The PDK used here is IHP SG13G2 with a modified .lib file: the timing, capacitance and power values were changed, while the .lef, .gds and wire RC files are unchanged. All results below are for the modified .lib, and differ from what the original PDK gives.

`config.mk`:
```
export PLATFORM = ihp-sg13g2
export DESIGN_NAME = store_buffer
export DESIGN_NICKNAME = d
export VERILOG_FILES = /design/src/rtl/store_buffer.sv
export SDC_FILE = /design/constraint.sdc
export NUM_CORES = 1
export LEC_CHECK = 0
export BUFFER_PORTS_ARGS = -buffer_cell sg13g2_buf_2
export CORE_UTILIZATION = 30
export CTS_BUF_LIST = sg13g2_buf_16
export CTS_CLUSTER_SIZE = 6
export DETAILED_ROUTE_END_ITERATION = 8
export LIB_FILES = /design/modified/sg13g2_stdcell_typ_1p20V_25C.lib
export SLEW_MARGIN = 20
export SYNTH_ARGS = -nofsm -noshare
export SYNTH_HDL_FRONTEND = slang
export SYNTH_SLANG_ARGS = --single-unit
```
`constraint.sdc`:
```
create_clock -name clk -period 0.8 [get_ports clk]
set_input_delay 0.08 -clock clk [delete_from_list [all_inputs] [get_ports clk]]
set_output_delay 0.08 -clock clk [all_outputs]
set_load 0.01 [all_outputs]
```
`src/rtl/store_buffer.sv`:
```
// store_buffer: circular FIFO of pending stores drained to data memory by a
// two-state FSM, with optional load forwarding.
// Build option: define STORE_BUF_FWD_EN to enable store-to-load forwarding;
// without it, loads stall the pipeline until the buffer is empty.
module store_buffer #(
    parameter int unsigned DEPTH = 4,
    parameter int unsigned AW    = 32,
    parameter int unsigned DW    = 32
) (
    input  logic                       clk,
    input  logic                       rst_n,
    input  logic                       st_valid,
    input  logic [AW-1:0]              st_addr,
    input  logic [DW-1:0]              st_data,
    input  logic                       ld_valid,
    input  logic [AW-1:0]              ld_addr,
    output logic                       ld_hit,
    output logic [DW-1:0]              ld_data,
    output logic                       stall_req,
    output logic                       full,
    output logic                       empty,
    output logic [$clog2(DEPTH+1)-1:0] count,
    output logic                       mem_req,
    output logic [AW-1:0]              mem_addr,
    output logic [DW-1:0]              mem_wdata,
    input  logic                       mem_ack
);

    localparam int unsigned PW = $clog2(DEPTH);
    localparam int unsigned CW = $clog2(DEPTH+1);

    typedef enum logic {IDLE, BUSY} state_t;

    state_t          state, state_next;
    logic [AW-1:0]   addr_q [DEPTH];
    logic [DW-1:0]   data_q [DEPTH];
    logic [PW-1:0]   wr_ptr, rd_ptr;
    logic            push, pop;
    logic [CW-1:0]   count_next;

    // Full is registered, so a pop in a full cycle frees a slot only for the next cycle.
    assign push       = st_valid && !full;
    assign pop        = (state == BUSY) && mem_ack;
    assign count_next = count + CW'(push) - CW'(pop);

    // Drain FSM next state: leave IDLE as soon as an entry lands, return when the last one pops.
    always_comb begin
        state_next = state;
        case (state)
            IDLE:    if (count_next != '0) state_next = BUSY;
            BUSY:    if (count_next == '0) state_next = IDLE;
            default: state_next = IDLE;
        endcase
    end

    // Drain FSM state register.
    always_ff @(posedge clk or negedge rst_n) begin
        if (!rst_n) state <= IDLE;
        else        state <= state_next;
    end

    // Pointers, occupancy count and registered flags.
    always_ff @(posedge clk or negedge rst_n) begin
        if (!rst_n) begin
            wr_ptr <= '0;
            rd_ptr <= '0;
            count  <= '0;
            empty  <= 1'b1;
            full   <= 1'b0;
        end else begin
            if (push) wr_ptr <= wr_ptr + 1'b1;
            if (pop)  rd_ptr <= rd_ptr + 1'b1;
            count <= count_next;
            empty <= (count_next == '0);
            full  <= (count_next == CW'(DEPTH));
        end
    end

    // Entry storage; contents are don't-care until counted as valid.
    always_ff @(posedge clk) begin
        if (push) begin
            addr_q[wr_ptr] <= st_addr;
            data_q[wr_ptr] <= st_data;
        end
    end

    assign mem_req   = (state == BUSY);
    assign mem_addr  = (state == BUSY) ? addr_q[rd_ptr] : '0;
    assign mem_wdata = (state == BUSY) ? data_q[rd_ptr] : '0;

`ifdef STORE_BUF_FWD_EN
    logic [PW-1:0] fwd_idx;
    logic          unused_ld_lo;

    assign unused_ld_lo = ^ld_addr[1:0];
    assign stall_req    = st_valid && full;

    // Forwarding search from oldest to youngest so the youngest word match wins.
    always_comb begin
        ld_hit  = 1'b0;
        ld_data = '0;
        fwd_idx = '0;
        for (int unsigned i = 0; i < DEPTH; i++) begin
            fwd_idx = rd_ptr + PW'(i);
            if (ld_valid && (CW'(i) < count) &&
                (addr_q[fwd_idx][AW-1:2] == ld_addr[AW-1:2])) begin
                ld_hit  = 1'b1;
                ld_data = data_q[fwd_idx];
            end
        end
    end
`else
    logic unused_ld;

    assign unused_ld = ^ld_addr;
    assign ld_hit    = 1'b0;
    assign ld_data   = '0;
    assign stall_req = (st_valid && full) || (ld_valid && !empty);
`endif

endmodule

```
`ihp-sg13g2_excerpts/config.mk`:
```
# From ihp-sg13g2/config.mk (excerpt)
# The design's config.mk overrides what is set with ?=.
export DONT_USE_CELLS += \
sg13g2_lgcp_1 \
sg13g2_sighold \
sg13g2_slgcp_1 \
sg13g2_dfrbp_2
export IO_PLACER_V ?= Metal2
export IO_PLACER_H ?= Metal3
export CORE_MARGIN ?= 17.5
export PLACE_DENSITY ?= 0.65
export MIN_ROUTING_LAYER    ?= Metal2
export MAX_ROUTING_LAYER    ?= Metal5
```
`ihp-sg13g2_excerpts/tech.lef`:
```
# From ihp-sg13g2/lef/sg13g2_tech.lef (excerpt)
LAYER Metal1
  TYPE ROUTING ;
  DIRECTION HORIZONTAL ;
  PITCH 0.42 ;
  WIDTH 0.16 ;
END Metal1
LAYER Metal2
  TYPE ROUTING ;
  DIRECTION VERTICAL ;
  PITCH 0.48 ;
  WIDTH 0.20 ;
END Metal2
LAYER Metal3
  TYPE ROUTING ;
  DIRECTION HORIZONTAL ;
  PITCH 0.42 ;
  WIDTH 0.20 ;
END Metal3
LAYER Metal4
  TYPE ROUTING ;
  DIRECTION VERTICAL ;
  PITCH 0.48 ;
  WIDTH 0.20 ;
END Metal4
LAYER Metal5
  TYPE ROUTING ;
  DIRECTION HORIZONTAL ;
  PITCH 0.42 ;
  WIDTH 0.20 ;
END Metal5
# From ihp-sg13g2/lef/sg13g2_stdcell.lef (excerpt)
SITE CoreSite
  CLASS CORE ;
  SIZE 0.48 BY 3.78 ;
END CoreSite
```
`ihp-sg13g2_excerpts/setRC.tcl`:
```
# From ihp-sg13g2/setRC.tcl (excerpt)
# Resistance in kohm and capacitance in pF, per um of wire. Final timing uses extracted values instead.
set_layer_rc -layer Metal2 -resistance 2.53519E-03 -capacitance 1.69121E-04
set_layer_rc -layer Metal3 -resistance 1.54329E-03 -capacitance 1.82832E-04
set_layer_rc -layer Metal4 -resistance 6.31424E-04 -capacitance 1.66454E-04
set_layer_rc -layer Metal5 -resistance 6.84051E-04 -capacitance 8.57431E-05
set_wire_rc -signal -resistance 2.07259E-03 -capacitance 1.73072E-04
set_wire_rc -clock -resistance 2.48603E-03 -capacitance 1.44812E-04
```
`ihp-sg13g2_excerpts/modified/cells.lib`:
```
/* Modified .lib (not the original IHP SG13G2 values) */
/* An excerpt, not the whole library; the values are the modified ones that the flow read. Cells:
   for some kinds of gate, the type with the most total area after synthesis of run 1. Some cells of
   the worst setup path after synthesis of run 1 are included. Some of that path's arcs have their
   delay table, with only the index points near the path's slews and loads. Of an arc's conditions,
   only those that set its delay on the path are kept. The other tables are samples, cut to their
   first index points. Everything else is left out. */
/* /design/modified/sg13g2_stdcell_typ_1p20V_25C.lib (modified) */
library (sg13g2_stdcell_typ_1p20V_25C) {
  delay_model : table_lookup;
  capacitive_load_unit (1,pf);
  leakage_power_unit : "1pW";
  time_unit : "1ns";
  voltage_unit : "1V";
  input_threshold_pct_fall : 50;
  input_threshold_pct_rise : 50;
  nom_voltage : 1.2;
  output_threshold_pct_fall : 50;
  output_threshold_pct_rise : 50;
  slew_lower_threshold_pct_fall : 20;
  slew_lower_threshold_pct_rise : 20;
  slew_upper_threshold_pct_fall : 80;
  slew_upper_threshold_pct_rise : 80;
  power_lut_template (POWER_7x7ds1) {
    variable_1 : input_transition_time;
    variable_2 : total_output_net_capacitance;
  }
  lu_table_template (TIMING_DELAY_7x7ds1) {
    variable_1 : input_net_transition;
    variable_2 : total_output_net_capacitance;
  }
  power_lut_template (passive_POWER_7x1ds1) {
    variable_1 : input_transition_time;
  }
  cell (sg13g2_a22oi_1) {
    area : 10.8486;
    cell_leakage_power : 120.813;
    pin (Y) {
      direction : "output";
      function : "!((A1*A2)+(B1*B2))";
      timing () {
        related_pin : "A1";
        timing_sense : negative_unate;
        timing_type : combinational;
        cell_rise (TIMING_DELAY_7x7ds1) {
          index_1 ("0.0186, 0.0966, 0.174");
          index_2 ("0.001, 0.0234, 0.039");
          values ( \
            "0.0540753, 0.18555, 0.275741", \
            "0.082028, 0.218856, 0.30942", \
            "0.0986505, 0.246579, 0.337953" \
          );
        }
      }
    }
    pin (A1) {
      direction : "input";
      capacitance : 0.00285532;
      rise_capacitance : 0.00283412;
      fall_capacitance : 0.00287652;
    }
    pin (A2) {
      direction : "input";
      capacitance : 0.00284803;
      rise_capacitance : 0.0028953;
      fall_capacitance : 0.00280078;
    }
    pin (B1) {
      direction : "input";
      capacitance : 0.00279484;
      rise_capacitance : 0.00292105;
      fall_capacitance : 0.00266864;
    }
    pin (B2) {
      direction : "input";
      capacitance : 0.00277416;
      rise_capacitance : 0.00283249;
      fall_capacitance : 0.00271584;
    }
  }
  cell (sg13g2_and2_1) {
    area : 9.072;
    cell_leakage_power : 162.38;
    pin (X) {
      direction : "output";
      function : "(A*B)";
      timing () {
        related_pin : "B";
        timing_sense : positive_unate;
        timing_type : combinational;
        cell_fall (TIMING_DELAY_7x7ds1) {
          index_1 ("0.0186, 0.0966");
          index_2 ("0.001, 0.0234");
          values ( \
            "0.0393247, 0.0754976", \
            "0.0623142, 0.0992109" \
          );
        }
      }
    }
    pin (A) {
      direction : "input";
      capacitance : 0.00193235;
      rise_capacitance : 0.00193372;
      fall_capacitance : 0.00193096;
    }
    pin (B) {
      direction : "input";
      capacitance : 0.00192745;
      rise_capacitance : 0.00196802;
      fall_capacitance : 0.00188688;
    }
  }
  cell (sg13g2_buf_16) {
    area : 45.36;
    cell_leakage_power : 1219.14;
    pin (X) {
      direction : "output";
      function : "A";
      internal_power () {
        related_pin : "A";
        rise_power (POWER_7x7ds1) {
          index_1 ("0.0186, 0.0966, 0.174");
          index_2 ("0.001, 0.3744, 0.624");
          values ( \
            "0.0966867, 0.107596, 0.108323", \
            "0.0951663, 0.102739, 0.105252", \
            "0.0967151, 0.101079, 0.101831" \
          );
        }
      }
    }
    pin (A) {
      direction : "input";
      capacitance : 0.0124464;
      rise_capacitance : 0.0126551;
      fall_capacitance : 0.0122377;
    }
  }
  cell (sg13g2_buf_8) {
    area : 23.5872;
    pin (X) {
      direction : "output";
      function : "A";
      timing () {
        related_pin : "A";
        timing_sense : positive_unate;
        timing_type : combinational;
        cell_rise (TIMING_DELAY_7x7ds1) {
          index_1 ("0.0186, 0.0966, 0.174");
          index_2 ("0.001, 0.1872");
          values ( \
            "0.0430202, 0.0991075", \
            "0.0721324, 0.129125", \
            "0.0910725, 0.149577" \
          );
        }
      }
    }
    pin (A) {
      direction : "input";
      capacitance : 0.00625302;
      rise_capacitance : 0.00635746;
      fall_capacitance : 0.00614859;
    }
  }
  cell (sg13g2_dfrbpq_1) {
    area : 48.9888;
    cell_leakage_power : 398.202;
    pin (Q) {
      direction : "output";
      function : "IQ";
      timing () {
        related_pin : "CLK";
        timing_sense : non_unate;
        timing_type : rising_edge;
        cell_rise (TIMING_DELAY_7x7ds1) {
          index_1 ("0.0186, 0.0966, 0.174");
          index_2 ("0.001, 0.0234");
          values ( \
            "0.0859716, 0.121856", \
            "0.106636, 0.142836", \
            "0.120754, 0.156888" \
          );
        }
      }
    }
    pin (CLK) {
      direction : "input";
      capacitance : 0.00246502;
      rise_capacitance : 0.00264272;
      fall_capacitance : 0.00225769;
      internal_power () {
        rise_power (passive_POWER_7x1ds1) {
          index_1 ("0.0186, 0.0966");
          values ( \
            "0.0115991, 0.0111935" \
          );
        }
      }
    }
    pin (D) {
      direction : "input";
      capacitance : 0.00126346;
      rise_capacitance : 0.00125448;
      fall_capacitance : 0.00127245;
    }
    pin (RESET_B) {
      direction : "input";
      capacitance : 0.00452713;
      rise_capacitance : 0.00453597;
      fall_capacitance : 0.00451976;
    }
    ff (IQ,IQN) {
      clear : "RESET_B'";
      clocked_on : "CLK";
      next_state : "D";
    }
  }
  cell (sg13g2_inv_1) {
    area : 5.4432;
    cell_leakage_power : 68.6735;
    pin (Y) {
      direction : "output";
      function : "!(A)";
      timing () {
        related_pin : "A";
        timing_sense : negative_unate;
        timing_type : combinational;
        cell_rise (TIMING_DELAY_7x7ds1) {
          index_1 ("0.0186, 0.0966");
          index_2 ("0.001, 0.0234, 0.039");
          values ( \
            "0.0135727, 0.056032, 0.0845704", \
            "0.02629, 0.0840701, 0.113746" \
          );
        }
      }
    }
    pin (A) {
      direction : "input";
      capacitance : 0.0030395;
      rise_capacitance : 0.00309435;
      fall_capacitance : 0.00298465;
    }
  }
  cell (sg13g2_mux2_1) {
    area : 18.144;
    cell_leakage_power : 325.167;
    pin (X) {
      direction : "output";
      function : "(!S*A0)+(S*A1)";
      internal_power () {
        related_pin : "S";
        rise_power (POWER_7x7ds1) {
          index_1 ("0.0186, 0.0966, 0.174");
          index_2 ("0.001, 0.0234");
          values ( \
            "0.0150674, 0.0156992", \
            "0.0149158, 0.0155156", \
            "0.014864, 0.0153463" \
          );
        }
      }
    }
    pin (A0) {
      direction : "input";
      capacitance : 0.00205761;
      rise_capacitance : 0.00208903;
      fall_capacitance : 0.00202618;
    }
    pin (A1) {
      direction : "input";
      capacitance : 0.00213461;
      rise_capacitance : 0.00216591;
      fall_capacitance : 0.00210332;
    }
    pin (S) {
      direction : "input";
      capacitance : 0.00373723;
      rise_capacitance : 0.00377148;
      fall_capacitance : 0.00370298;
    }
  }
  cell (sg13g2_mux4_1) {
    area : 38.1024;
    pin (X) {
      direction : "output";
      function : "(A0*(!S0*!S1))+(A1*(S0*!S1))+(A2*(!S0*S1))+(A3*(S0*S1))";
      timing () {
        related_pin : "S0";
        timing_sense : negative_unate;
        timing_type : combinational;
        when : "(A2 * !A3 * S1)";
        cell_fall (TIMING_DELAY_7x7ds1) {
          index_1 ("0.0186, 0.0966, 0.174");
          index_2 ("0.001, 0.0234");
          values ( \
            "0.128591, 0.182014", \
            "0.154722, 0.208052", \
            "0.171392, 0.224664" \
          );
        }
      }
    }
    pin (A0) {
      direction : "input";
      capacitance : 0.00205898;
      rise_capacitance : 0.00209115;
      fall_capacitance : 0.0020268;
    }
    pin (A1) {
      direction : "input";
      capacitance : 0.00204221;
      rise_capacitance : 0.00207241;
      fall_capacitance : 0.00201202;
    }
    pin (A2) {
      direction : "input";
      capacitance : 0.00205798;
      rise_capacitance : 0.00208887;
      fall_capacitance : 0.00202708;
    }
    pin (A3) {
      direction : "input";
      capacitance : 0.00210368;
      rise_capacitance : 0.00213371;
      fall_capacitance : 0.00207364;
    }
    pin (S0) {
      direction : "input";
      capacitance : 0.0061041;
      rise_capacitance : 0.00727469;
      fall_capacitance : 0.00493351;
    }
    pin (S1) {
      direction : "input";
      capacitance : 0.00371336;
      rise_capacitance : 0.00375424;
      fall_capacitance : 0.00367247;
    }
  }
  cell (sg13g2_nand4_1) {
    area : 10.8864;
    cell_leakage_power : 123.622;
    pin (Y) {
      direction : "output";
      function : "!(A*B*C*D)";
      timing () {
        related_pin : "A";
        timing_sense : negative_unate;
        timing_type : combinational;
        cell_rise (TIMING_DELAY_7x7ds1) {
          index_1 ("0.0186, 0.0966");
          index_2 ("0.001, 0.0234");
          values ( \
            "0.0212584, 0.0707869", \
            "0.0409697, 0.104518" \
          );
        }
      }
    }
    pin (A) {
      direction : "input";
      capacitance : 0.00209585;
      rise_capacitance : 0.0021188;
      fall_capacitance : 0.00207289;
    }
    pin (B) {
      direction : "input";
      capacitance : 0.00219755;
      rise_capacitance : 0.0022681;
      fall_capacitance : 0.00212699;
    }
    pin (C) {
      direction : "input";
      capacitance : 0.00221122;
      rise_capacitance : 0.00229105;
      fall_capacitance : 0.0021314;
    }
    pin (D) {
      direction : "input";
      capacitance : 0.00218952;
      rise_capacitance : 0.00227853;
      fall_capacitance : 0.00210052;
    }
  }
  cell (sg13g2_nor3_2) {
    area : 16.3296;
    cell_leakage_power : 222.852;
    pin (Y) {
      direction : "output";
      function : "!(A+B+C)";
      timing () {
        related_pin : "A";
        timing_sense : negative_unate;
        timing_type : combinational;
        cell_rise (TIMING_DELAY_7x7ds1) {
          index_1 ("0.0186, 0.0966");
          index_2 ("0.001, 0.0468");
          values ( \
            "0.041194, 0.161963", \
            "0.0559853, 0.178104" \
          );
        }
      }
    }
    pin (A) {
      direction : "input";
      capacitance : 0.00587488;
      rise_capacitance : 0.00580779;
      fall_capacitance : 0.00594198;
    }
    pin (B) {
      direction : "input";
      capacitance : 0.00586684;
      rise_capacitance : 0.00586515;
      fall_capacitance : 0.00586851;
    }
    pin (C) {
      direction : "input";
      capacitance : 0.00568329;
      rise_capacitance : 0.00585801;
      fall_capacitance : 0.00550855;
    }
  }
  cell (sg13g2_o21ai_1) {
    area : 9.072;
    cell_leakage_power : 150.702;
    pin (Y) {
      direction : "output";
      function : "!((A1+A2)*B1)";
      timing () {
        related_pin : "A1";
        timing_sense : negative_unate;
        timing_type : combinational;
        cell_rise (TIMING_DELAY_7x7ds1) {
          index_1 ("0.0186, 0.0966");
          index_2 ("0.001, 0.0234, 0.039");
          values ( \
            "0.0581521, 0.194555, 0.287956", \
            "0.082953, 0.222748, 0.316395" \
          );
        }
      }
    }
    pin (A1) {
      direction : "input";
      capacitance : 0.00249495;
      rise_capacitance : 0.00256349;
      fall_capacitance : 0.0024264;
    }
    pin (A2) {
      direction : "input";
      capacitance : 0.00247204;
      rise_capacitance : 0.00261038;
      fall_capacitance : 0.00233371;
    }
    pin (B1) {
      direction : "input";
      capacitance : 0.00237513;
      rise_capacitance : 0.00244172;
      fall_capacitance : 0.00230853;
    }
  }
  cell (sg13g2_or2_1) {
    area : 9.072;
    cell_leakage_power : 73.5328;
    pin (X) {
      direction : "output";
      function : "(A+B)";
      timing () {
        related_pin : "A";
        timing_sense : positive_unate;
        timing_type : combinational;
        cell_rise (TIMING_DELAY_7x7ds1) {
          index_1 ("0.0186, 0.0966, 0.174");
          index_2 ("0.001, 0.0234, 0.039");
          values ( \
            "0.037202, 0.0807451, 0.109411", \
            "0.0617301, 0.105618, 0.134319", \
            "0.077548, 0.12201, 0.150684" \
          );
        }
      }
    }
    pin (A) {
      direction : "input";
      capacitance : 0.00207375;
      rise_capacitance : 0.00206581;
      fall_capacitance : 0.00208168;
    }
    pin (B) {
      direction : "input";
      capacitance : 0.00192958;
      rise_capacitance : 0.00197313;
      fall_capacitance : 0.00188603;
    }
  }
  cell (sg13g2_tiehi) {
    area : 7.2576;
    cell_leakage_power : 78.3892;
    pin (L_HI) {
      direction : "output";
      function : "1";
    }
  }
  cell (sg13g2_xnor2_1) {
    area : 14.5152;
    cell_leakage_power : 227.877;
    pin (Y) {
      direction : "output";
      function : "!(A^B)";
      timing () {
        related_pin : "A";
        timing_sense : non_unate;
        timing_type : combinational;
        cell_rise (TIMING_DELAY_7x7ds1) {
          index_1 ("0.0186, 0.0966, 0.174");
          index_2 ("0.001, 0.0234");
          values ( \
            "0.0342695, 0.117441", \
            "0.0516208, 0.137707", \
            "0.0623997, 0.155211" \
          );
        }
      }
    }
    pin (A) {
      direction : "input";
      capacitance : 0.00444121;
      rise_capacitance : 0.00446743;
      fall_capacitance : 0.00441499;
    }
    pin (B) {
      direction : "input";
      capacitance : 0.00401976;
      rise_capacitance : 0.00403659;
      fall_capacitance : 0.00400294;
    }
  }
}
```
The following results are with the modified .lib, not the original.
# After elaboration in Yosys (flattened, before gate mapping)
# Memory sizes are Yosys's and may differ from the RTL's.
# Index checks and enable logic that the tools add are counted.
[op_classes]
addsub = 4
eq_ne = 1
mux = 7
bitwise = 1
n_reduce_logical = 9
[op_table]
columns = ["operator", "n"]
rows = [
  ["two-way mux 32 bit", 2],
  ["adder 2 x 1 -> 2 bit, second input constant", 2],
  ["logical AND 1 bit", 4],
  ["two-way mux 1 bit", 4],
  ["adder 3 x 1 -> 3 bit", 1],
  ["equality test 3 bit, second input constant", 1],
  ["zero test 3 bit", 1],
  ["nonzero test 3 bit", 1],
  ["subtractor 3 x 1 -> 3 bit", 1],
  ["zero test 1 bit", 2],
  ["one-hot mux 1 bit (2 select lines)", 1],
  ["logical OR 1 bit", 1],
  ["inverter 1 bit", 1],
]
[totals]
reg_bits = 10
mem_bits_rw = 256
inputBits = 101
out_inout_bits = 104
word_cells = 30
memories = 2
[mem_list]
columns = ["memory", "depth", "word_bits", "read_ports", "rd_clocked_by_memory_dff", "write_ports", "line_no", "text"]
rows = [
  ["addr_q", 4, 32, 1, 0, 1, "35", "logic [AW-1:0] addr_q [DEPTH];"],
  ["data_q", 4, 32, 1, 0, 1, "36", "logic [DW-1:0] data_q [DEPTH];"],
]

# Longest topological paths before layout
# Gate-level depths: netlist of run 1.
[depth]
depth_word = 7
depth_mapped = 6

# Least setup slack after synthesis of run 1
# No wires, ideal clock.
[synth_timing]
path_type = "reg-to-output"
from = "reg rd_ptr[0]"
to = "out mem_addr[24]"
arrival_time_ns = 0.480
required_ns = 0.720
setup_slack_ns = 0.240
stages_incl_launch_ff = 6
cell_sequence = "dfrbpq_1 buf_1 buf_8 buf_8 mux4_1 and2_1"
[synth_between]
elab_chain_len = 2
[synth_rtl]
columns = ["element", "line_no", "text"]
rows = [
  ["start, declared", "37", "logic [PW-1:0] wr_ptr, rd_ptr;"],
  ["start signal, assigned", "72", "if (pop) rd_ptr <= rd_ptr + 1'b1;"],
  ["memory read (4 x 32 bit)", "-", ""],
  ["two-way mux 32 bit", "88", "assign mem_addr = (state == BUSY) ? addr_q[rd_ptr] : '0;"],
  ["end, declared", "24", "output logic [AW-1:0] mem_addr,"],
]
# Every way passes these cells.

# Worst setup path after layout of run 1
[layout_timing]
from = "reg rd_ptr[0]"
to = "out mem_addr[27]"
# The elaborated chain is that of the path after synthesis.

# The excerpt's cells in the synthesized netlist of run 1
[synth_cell_usage]
columns = ["lib_cell", "n", "total_area_um2"]
rows = [
  ["dfrbpq_1", 266, 13031.0],
  ["mux2_1", 248, 4499.7],
  ["mux4_1", 64, 2438.6],
  ["buf_16", 14, 635.0],
  ["and2_1", 66, 598.8],
  ["buf_8", 20, 471.7],
  ["xnor2_1", 7, 101.6],
  ["o21ai_1", 4, 36.3],
  ["nand4_1", 3, 32.7],
  ["nor3_2", 2, 32.7],
  ["a22oi_1", 3, 32.5],
  ["inv_1", 4, 21.8],
  ["or2_1", 2, 18.1],
  ["tiehi", 1, 7.3],
  ["types not in the excerpt (15)", 79, 754.8],
  ["all cells", 783, 22712.5],
]

# Cell delays on the worst setup path before layout of run 1
# No wires, ideal clock.
[synth_path_start]
path_type = "reg-to-output"
launch_clock_arrival_ns = 0.0000
[synth_path_arcs]
columns = ["lib_cell", "pins", "edge_in_out", "input_transition_ns", "fanout", "load_pF", "cell_delay_ns", "t_out_ns"]
rows = [
  ["dfrbpq_1", "CLK -> Q", "rise -> rise", 0.0000, 1, 0.0017, 0.0821, 0.0821],
  ["buf_1", "A -> X", "rise -> rise", 0.0109, 3, 0.0120, 0.0605, 0.1426],
  ["buf_8", "A -> X", "rise -> rise", 0.0448, 10, 0.0691, 0.0734, 0.2160],
  ["buf_8", "A -> X", "rise -> rise", 0.0371, 10, 0.0728, 0.0716, 0.2877],
  ["mux4_1", "S0 -> X", "rise -> fall", 0.0383, 1, 0.0019, 0.1373, 0.4250],
  ["and2_1", "B -> X", "fall -> fall", 0.0232, 1, 0.0100, 0.0552, 0.4802],
]
[synth_capture]
arrival_time_ns = 0.4802
required_ns = 0.7200
setup_slack_ns = 0.2398

The following results are with the modified .lib, not the original.
==> results of run 1 <==
## power breakdown
part           total, W  switching [W]  internal (W)
combinational    0.0288        0.00706        0.0217
clock            0.0176        0.00397        0.0137
sequential       0.0308        0.00203        0.0288
total            0.0772         0.0131        0.0641
## layout make-up
class | count | share of cell area
clock buffers | 57 | 0.0875
clock inverters | 1 | 0.000369
inverters | 4 | 0.000737
multi-input cells | 421 | 0.274
flip-flops and latches | 266 | 0.441
tie cells | 289 | 0.0710
repair buffers | 299 | 0.125
## sequential cells by signal (all words and copies together) (netlist names)
signal,cells
wr_ptr,2
data_q,128
empty,1
full,1
mem_req,1
count,3
addr_q,128
rd_ptr,2
## logic make-up after synthesis
logic type      after synthesis  share of synthesized area
compound gates                8                    0.00359
xor+xnor                      8                    0.00511
buf+inv                      94                     0.0692
flops                       266                      0.574
mux                         320                      0.313
other cells                   2                   0.000639
simple gates                 85                     0.0352
## layer usage
metal | up-vias | part of all wire | track usage
Metal1 | 3912 | - | -
Metal4 | 0 | 0.0052 | 0.000615
Metal5 | - | 0 | 0
Metal3 | 40 | 0.43 | 0.0899
Metal2 | 3204 | 0.56 | 0.139
## through the flow
stage | TNS [ns] | hold WS, ns | power, W
2_1_floorplan | 0 | 0.133 | 0.0508
3_3_place_gp | 0 | 0.169 | 0.0564
3_5_place_dp | 0 | 0.173 | 0.0567
4_1_cts | -1.22 | 0.000310 | 0.0766
5_1_grt | -3.41 | 0.000396 | 0.0804
6_report | 0 | 0.0331 | 0.0772
## how the worst max path moves through the flow
stage | start | endpoint | slack [ns] | cells after the start
2_1_floorplan | rd_ptr[0] | mem_addr[24] | 0.24 | 5
3_3_place_gp | full | addr_q[2][1] | 0.004 | 5
3_5_place_dp | full | addr_q[2][1] | 0.0003 | 5
4_1_cts | rd_ptr[0] | mem_addr[27] | -0.04 | 5
5_1_grt | rd_ptr[0] | mem_wdata[24] | -0.08 | 5
6_report | rd_ptr[0] | mem_addr[27] | 0.01 | 5
## critical path, delay by kind of cell, from the launching register on
family        cells  cell delay [ns]
mux               1             0.15
simple gates      1             0.05
buf+inv           3             0.20
flops             1             0.12
## repair_timing
action / in CTS / in global routing
resized for setup: 76 / 27
hold endpoints to repair: 97 / 6
hold buffers: 39 / 4
setup endpoints to repair: 70 / 83
setup buffers: 4 / 3
## cell usage in the layout (no fill, tap or decap), types with 2 or more instances in the layout
master         instances
and2_2                 6
o21ai_1                4
nor2_1                 2
mux4_1                64
buf_8                 30
dlygate4sd3_1         43
or2_1                  2
buf_2                171
nor2_2                 2
and2_1                60
inv_1                  4
buf_1                 41
dfrbpq_1             263
tiehi                256
nand2_2                2
mux2_1               248
tielo                 33
dfrbpq_2               3
nand4_1                3
buf_16                64
nor3_2                 2
a22oi_1                3
mux2_2                 8
xnor2_1                7
nand2_1                2
buf_4                  7
==> flow_summary.toml, run 1 <==
[floorplan]
ios = 205
initial_core_util = 0.304
dieArea_um2 = 96200
num_rows = 72
taps = 0
die-width_um = 310
core_um2 = 74700
die_y_um = 310

[global_route]
antenna_found_initial = 0
grt_pass1_vias = 8186
grt_start_max_net_pins = 9
grt_use_total = 0.0562
grt_pass1_wl_um = 62700
overflow = 0

[setup_path]
cp_max_fo = 7
critPathKind = "flip-flop to output pin"
rr_startpoint = "full"
rr_worst_depth = 5
critPathMaxStageDelay_ns = 0.15
arrival_ns = 0.71
cpMostUsedCell = "buf_8"
crit_chain = "buf_8, buf_8, mux4_1, and2_1, buf_2"
rrSetupSlack_ns = 0.07
critPathRequiredTime_ns = 0.72
rr_endpoint = "data_q[2][20]"
crit_path_end_kind = "output pin"
start_kind = "flip-flop"
crit_slowest_cell = "mux4_1"

[detailed_routing]
drc = 0
wl_per_cell_um = 31.0
dr_wl_metal4_um = 215
detail-route-antenna-nets = 0
first_pass_iters = 4
viasPerCell = 5.35
metal3_length_um = 18000
vias = 7156
drt_iter0_drc = 178
wl_metal2_um = 23200
routed_wl_um = 41400

[sta]
fin_ws_ns = 0.0124
worstMarginPinSlew_ns = 0.191
hold_viol_final = 0
finalMaxSlewViolations = 0
period_share = 0.984
maxSlewHeadroom = 0.924
setup_viol = 0
fmax_mhz = 1270
fin_worst_skew_ns = 0.00461
min_period_ns = 0.788
rsz0062_at_grt = "yes"
fanout_violations = 0

[clocking]
cts.sinks = 266
cts_root_buf = "buf_16"
clk_pin_slew_ns = 0.02
clock_path_buffers = 3
clock_latency_ns = 0.19
cts_tree = "built"
numCtsBuffers = 54
cts_htree_levels = 3

[layout]
fin_area_um2 = 29500
fill_cells = 4361
drive_above_1_share = 0.223
final_nets = 1436
multiInputGateArea_um2 = 8110
seq_area_um2 = 13000
area_delta_synth_final_pct = 30.0
fin_util = 0.395
fin_cells = 1337
diodes = 0

[synth]
ys_types = 29
synth_top_area_frac = 0.574
yosys-top-cells-area = "dfrbpq_1, mux2_1, mux4_1, buf_16, and2_1"
ys_ff_latch = 266
ys_top_cells_by_count = "dfrbpq_1, mux2_1, and2_1, mux4_1, buf_1"
ys_warn_count = 1
synth.most_common_cell = "dfrbpq_1"
yosysTopAreaCell = "dfrbpq_1"
syn_area_um2 = 22700
synth_cells = 783
ys.flop_type = "dfrbpq_1"
synth.avg_cell_area_um2 = 29.0
seq_area_frac_synth = 0.574

[min_path]
hold_end = "data_q[0][13]"
holdPathStages = 2
hp-start = "st_data[13]"
worstHoldPathType = "input port to flip-flop"

[power_and_ir_drop]
power_density_nw_per_um2 = 2610
p_leak_nw = 4000
ir_worst_vdd_v = 0.0251

[placement]
dpl.hpwl_um = 31400
place_inst = 1230
dp_slack_ns = 0.000260
port_buffers = 139
place.gp.congestion = 0.502
placed_cell_area_um2 = 25400

[job]
drv_cap = 0

[outcome]
status = "finished, final reports clean"
No activity file was read; power rests on OpenSTA's default activity.
==> inputs of run 2 (changes only) <==
--- a/config.mk
+++ b/config.mk
@@ -6,6 +6,7 @@
 export NUM_CORES = 1
 export LEC_CHECK = 0
 export BUFFER_PORTS_ARGS = -buffer_cell sg13g2_buf_2
+export CORE_MARGIN = 22
 export CORE_UTILIZATION = 30
 export CTS_BUF_LIST = sg13g2_buf_16
 export CTS_CLUSTER_SIZE = 6
The following results are with the modified .lib, not the original.
==> flow_summary.toml, run 2 (synthesized netlist as in run 1, its figures left out) <==
[detailed_routing]
vias = 7116
detail-route-antenna-nets = 0
drt_iter0_drc = 181
wl_per_cell_um = 30.8
drc = 0
first_pass_iters = 4
viasPerCell = 5.28
routed_wl_um = 41500

[power_and_ir_drop]
seq_power_share = 0.397
p_int_w = 0.0645
power_switching_w = 0.0131
ir_worst_vdd_v = 0.0293
p_comb_frac = 0.377
clkPwrFrac = 0.226
swShare = 0.169
p_leak_nw = 3990
power_density_nw_per_um2 = 2620

[layout]
fill_cells = 4386
top_regs = "addr_q x128, data_q x128, count x3"
drive_above_1_share = 0.217
fin_cells = 1348
fin_area_um2 = 29600
seq_area_um2 = 13000
multiInputGateArea_um2 = 8100
fin_util = 0.396
final_nets = 1447
area_delta_synth_final_pct = 30.5
diodes = 0
final_cell_mix = "dfrbpq_1, tiehi, mux2_1, buf_2, mux4_1"
final_common_cell = "dfrbpq_1"

[clocking]
cts_root_buf = "buf_16"
cts_htree_levels = 3
clk_pin_slew_ns = 0.02
cts.sinks = 266
cts_tree = "built"
numCtsBuffers = 54
clock_latency_ns = 0.19
clock_path_buffers = 3

[sta]
fanout_violations = 0
rsz0062_at_grt = "yes"
maxSlewHeadroom = 0.924
worstMarginPinSlew_ns = 0.191
fin_worst_skew_ns = 0.00718
finalMaxSlewViolations = 0
fin_ws_ns = -0.00848
setup_viol = 5
hold_viol_final = 0
min_period_ns = 0.808
period_share = 1.01
hold_ws_ns = 0.0369
fmax_mhz = 1240

[min_path]
worstHoldPathType = "input port to flip-flop"
hp-start = "st_addr[4]"
holdPathStages = 2

[floorplan]
taps = 0
die_y_um = 319
dieArea_um2 = 102000
die-width_um = 319
core_um2 = 74900
initial_core_util = 0.303
ios = 205
num_rows = 72

[setup_path]
crit_path_end_kind = "output pin"
rr_startpoint = "full"
critPathRequiredTime_ns = 0.72
critPathMaxStageDelay_ns = 0.14
rr_worst_depth = 6
cp_max_fo = 6
crit_slowest_cell = "mux4_1"
cp_num_buf_inv = 3
critPathKind = "flip-flop to output pin"
cp_num_cells = 5
arrival_ns = 0.73
critPathTopFamily = "buffers and inverters"
crit_chain = "buf_1, buf_8, mux4_1, and2_2, buf_2"
startpoint = "rd_ptr[0]"
start_kind = "flip-flop"

[global_route]
antenna_found_initial = 0
grt_use_total = 0.0535
grt_start_max_net_pins = 9
overflow = 0
grt_pass1_vias = 8240
grt_pass1_wl_um = 62600

[placement]
dp_slack_ns = -0.0355
dpl.hpwl_um = 31300
placed_cell_area_um2 = 25400
place.gp.congestion = 0.516
place_inst = 1225
port_buffers = 139

[job]
drv_cap = 0

[outcome]
violations = "setup timing"
status = "complete, but fails checks"
==> run 2: changes by cell type in the layout (fill, tap and decap cells not counted), sizes merged <==
cell and change:
buf +1, dlygate4sd3 +10
==> run 2: final cells by class <==
cell class | count | share of cell area
sequential | 266 | 0.440
inverter | 4 | 0.000735
clock buffer | 57 | 0.0872
clock inverter | 1 | 0.000367
timing repair buffer | 310 | 0.128
tie | 289 | 0.0708
multi-input combinational | 421 | 0.273
==> run 2: worst paths after layout <==
path,endpoint,slack [ns]
min in group asynchronous,count[1],0.29
min reg2reg,data_q[3][9],0.17
max,mem_wdata[23],-0.008
min,addr_q[3][4],0.04
max reg2reg,data_q[2][14],0.07
max in group asynchronous,wr_ptr[0],0.32
==> run 2: power by group through the flow <==
stage	combinational, W	clock, W	sequential (W)
finish	0.0292	0.0175	0.0308
global route	0.0310	0.0183	0.0314
CTS	0.0284	0.0178	0.0309
detailed placement	0.0257	0	0.0310
global placement	0.0256	0	0.0307
floorplan	0.0209	0	0.0299
==> run 2: layer usage <==
metal,track usage,up-vias,part of all wire,routed length [um]
Metal4,0,0,0.0023,95
Metal5,0,-,0,0
Metal1,-,3927,-,-
Metal2,0.133,3183,0.56,23300
Metal3,0.0863,6,0.44,18100
==> run 2: through the flow <==
| stage | TNS (ns) | power (W) |
|---|---|---|
| final | -0.0318 | 0.0776 |
| after global routing | -4.63 | 0.0807 |
| after CTS | -2.63 | 0.0770 |
| after detailed placement | -0.393 | 0.0566 |
| after global placement | -0.110 | 0.0563 |
| after floorplan | 0 | 0.0508 |
==> run 2: repair_timing <==
action,4_1_cts,5_1_grt
setup buffers,4,9
pin swaps,2,3
gates resized for setup,76,21
hold buffers,46,7
endpoints found under the setup margin,64,88
hold endpoints to repair,135,14
==> run 2: worst register-to-register path, stage delays in order, from the launching register on <==
cell and delay [ns]:
dfrbpq_1 0.10, nand2b_2 0.10, nor3_2 0.06, buf_2 0.09
buf_2 0.11, buf_2 0.11, mux2_1 0.11
==> inputs of run 3 (changes only) <==
--- a/config.mk
+++ b/config.mk
@@ -12,6 +12,7 @@
 export CTS_CLUSTER_SIZE = 6
 export DETAILED_ROUTE_END_ITERATION = 8
 export LIB_FILES = /design/modified/sg13g2_stdcell_typ_1p20V_25C.lib
+export REMOVE_ABC_BUFFERS = 1
 export SLEW_MARGIN = 20
 export SYNTH_ARGS = -nofsm -noshare
 export SYNTH_HDL_FRONTEND = slang
The following results are with the modified .lib, not the original.
==> flow_summary.toml, run 3 (synthesized netlist as in run 1, its figures left out) <==
[outcome]
status = "finished, final reports clean"

[placement]
dp_slack_ns = -0.0509
place.gp.congestion = 0.517
port_buffers = 139
place_inst = 1226
dpl.hpwl_um = 30700

[detailed_routing]
wl_per_cell_um = 30.8
metal3_length_um = 18700
highest_layer = "Metal4"
dr_wl_metal4_um = 75
drt_iter0_drc = 181
drc = 0
vias = 6947
detail-route-antenna-nets = 0
wl_metal2_um = 21600
viasPerCell = 5.31
routed_wl_um = 40300
first_pass_iters = 4

[sta]
period_share = 0.990
setup_viol = 0
fanout_violations = 0
min_period_ns = 0.792
fin_worst_skew_ns = 0.00533
hold_viol_final = 0
rsz0062_at_grt = "yes"
fmax_mhz = 1260
finalMaxSlewViolations = 0
fin_ws_ns = 0.00820
maxSlewHeadroom = 0.937
fin_tns_setup_ns = 0
hold_ws_ns = 0.0340
worstMarginPinSlew_ns = 0.159

[layout]
final_cell_mix = "dfrbpq_1, tiehi, mux2_1, buf_2, buf_16"
final_nets = 1407
diodes = 0
drive_above_1_share = 0.221
final_common_cell = "dfrbpq_1"
fin_cells = 1308
area_delta_synth_final_pct = 28.1
top_regs = "addr_q x128, data_q x128, count x3"

[global_route]
grt_pass1_vias = 8023
grt_use_total = 0.0516
grt_pass1_wl_um = 60400
antenna_found_initial = 0
overflow = 0
grt_start_max_net_pins = 9

[power_and_ir_drop]
p_int_w = 0.0640
p_leak_nw = 4030
power.total_w = 0.0767
swShare = 0.166
ir_worst_vdd_v = 0.0584
seq_power_share = 0.401
p_comb_frac = 0.370
power_switching_w = 0.0127
clkPwrFrac = 0.228
power_density_nw_per_um2 = 2640

[setup_path]
cp_max_fo = 8
critPathRequiredTime_ns = 0.72
crit_path_end_kind = "output pin"
start_kind = "flip-flop"
critPathKind = "flip-flop to output pin"
arrival_ns = 0.71

[clocking]
numCtsBuffers = 54
cts_root_buf = "buf_16"
cts_tree = "built"
cts_htree_levels = 3
clk_pin_slew_ns = 0.02
cts.sinks = 266
clock_path_buffers = 3
clock_latency_ns = 0.18

[floorplan]
taps = 0
dieArea_um2 = 102000
ios = 205
initial_core_util = 0.303
die_y_um = 319
num_rows = 72
die-width_um = 319
core_um2 = 74900

[job]
drv_cap = 0

[min_path]
worstHoldPathType = "input port to flip-flop"
==> run 3: cell types whose count changed in the layout (fill, tap and decap cells not counted) <==
| cell | before | now |
|---|---|---|
| buf_2 | 167 | 168 |
| and2_1 | 62 | 63 |
| buf_1 | 46 | 40 |
| buf_8 | 34 | 26 |
| buf_4 | 6 | 7 |
| buf_16 | 61 | 65 |
| dlygate4sd3_1 | 53 | 21 |
| and2_2 | 4 | 3 |
==> run 3: repair_timing <==
item | CTS | global route
endpoints found under the setup margin | 65 | 118
hold buffers | 19 | 2
gates resized for setup | 68 | 24
setup buffers | 0 | 4
pin swaps | 3 | 4
hold endpoints to repair | 33 | 2
==> run 3: layout make-up <==
| type | count | area [um^2] |
|---|---|---|
| Fill cell | 4433 | 45800 |
| Sequential cell | 266 | 13000 |
| Multi-Input combinational cell | 421 | 8100 |
| Timing Repair Buffer | 270 | 3240 |
| Clock buffer | 57 | 2590 |
| Tie cell | 289 | 2100 |
| Inverter | 4 | 21.8 |
| Clock inverter | 1 | 10.9 |
==> run 3: power by group through the flow <==
stage                     sequential, W  combinational, W  clock (W)
after floorplan                  0.0307            0.0188          0
after global placement           0.0307            0.0254          0
after detailed placement         0.0309            0.0255          0
after CTS                        0.0309            0.0275     0.0178
after global routing             0.0314            0.0302     0.0184
final                            0.0308            0.0284     0.0175
==> run 3: metrics by stage <==
step,instance area [um^2],utilization
3_3_place_gp,25400,0.339
4_1_cts,28800,0.384
3_5_place_dp,25400,0.339
6_report,29100,0.389
2_1_floorplan,23200,-
5_1_grt,29100,0.389
==> run 3: worst max-delay path, stage by stage, from the launching register on <==
cell,delay [ns]
dfrbpq_2,0.12
buf_16,0.07
buf_8,0.07
mux4_1,0.14
and2_1,0.06
buf_2,0.06
==> run 3: metal layers <==
layer / track usage / up-vias
Metal1: - / 3856
Metal2: 0.120 / 3069
Metal3: 0.0890 / 22
Metal4: 0 / 0
Metal5: 0 / -
==> run 3: worst paths after layout <==
path | startpoint | slack (ns) | end | cells after the start
max | rd_ptr[0] | 0.008 | mem_addr[31] | 5
min | st_data[26] | 0.03 | data_q[2][26] | 2
max reg2reg | full | 0.09 | data_q[0][18] | 5
min reg2reg | wr_ptr[1] | 0.17 | wr_ptr[1] | 1
max in group asynchronous | rst_n | 0.33 | count[0] | 3
min in group asynchronous | rst_n | 0.29 | count[2] | 2
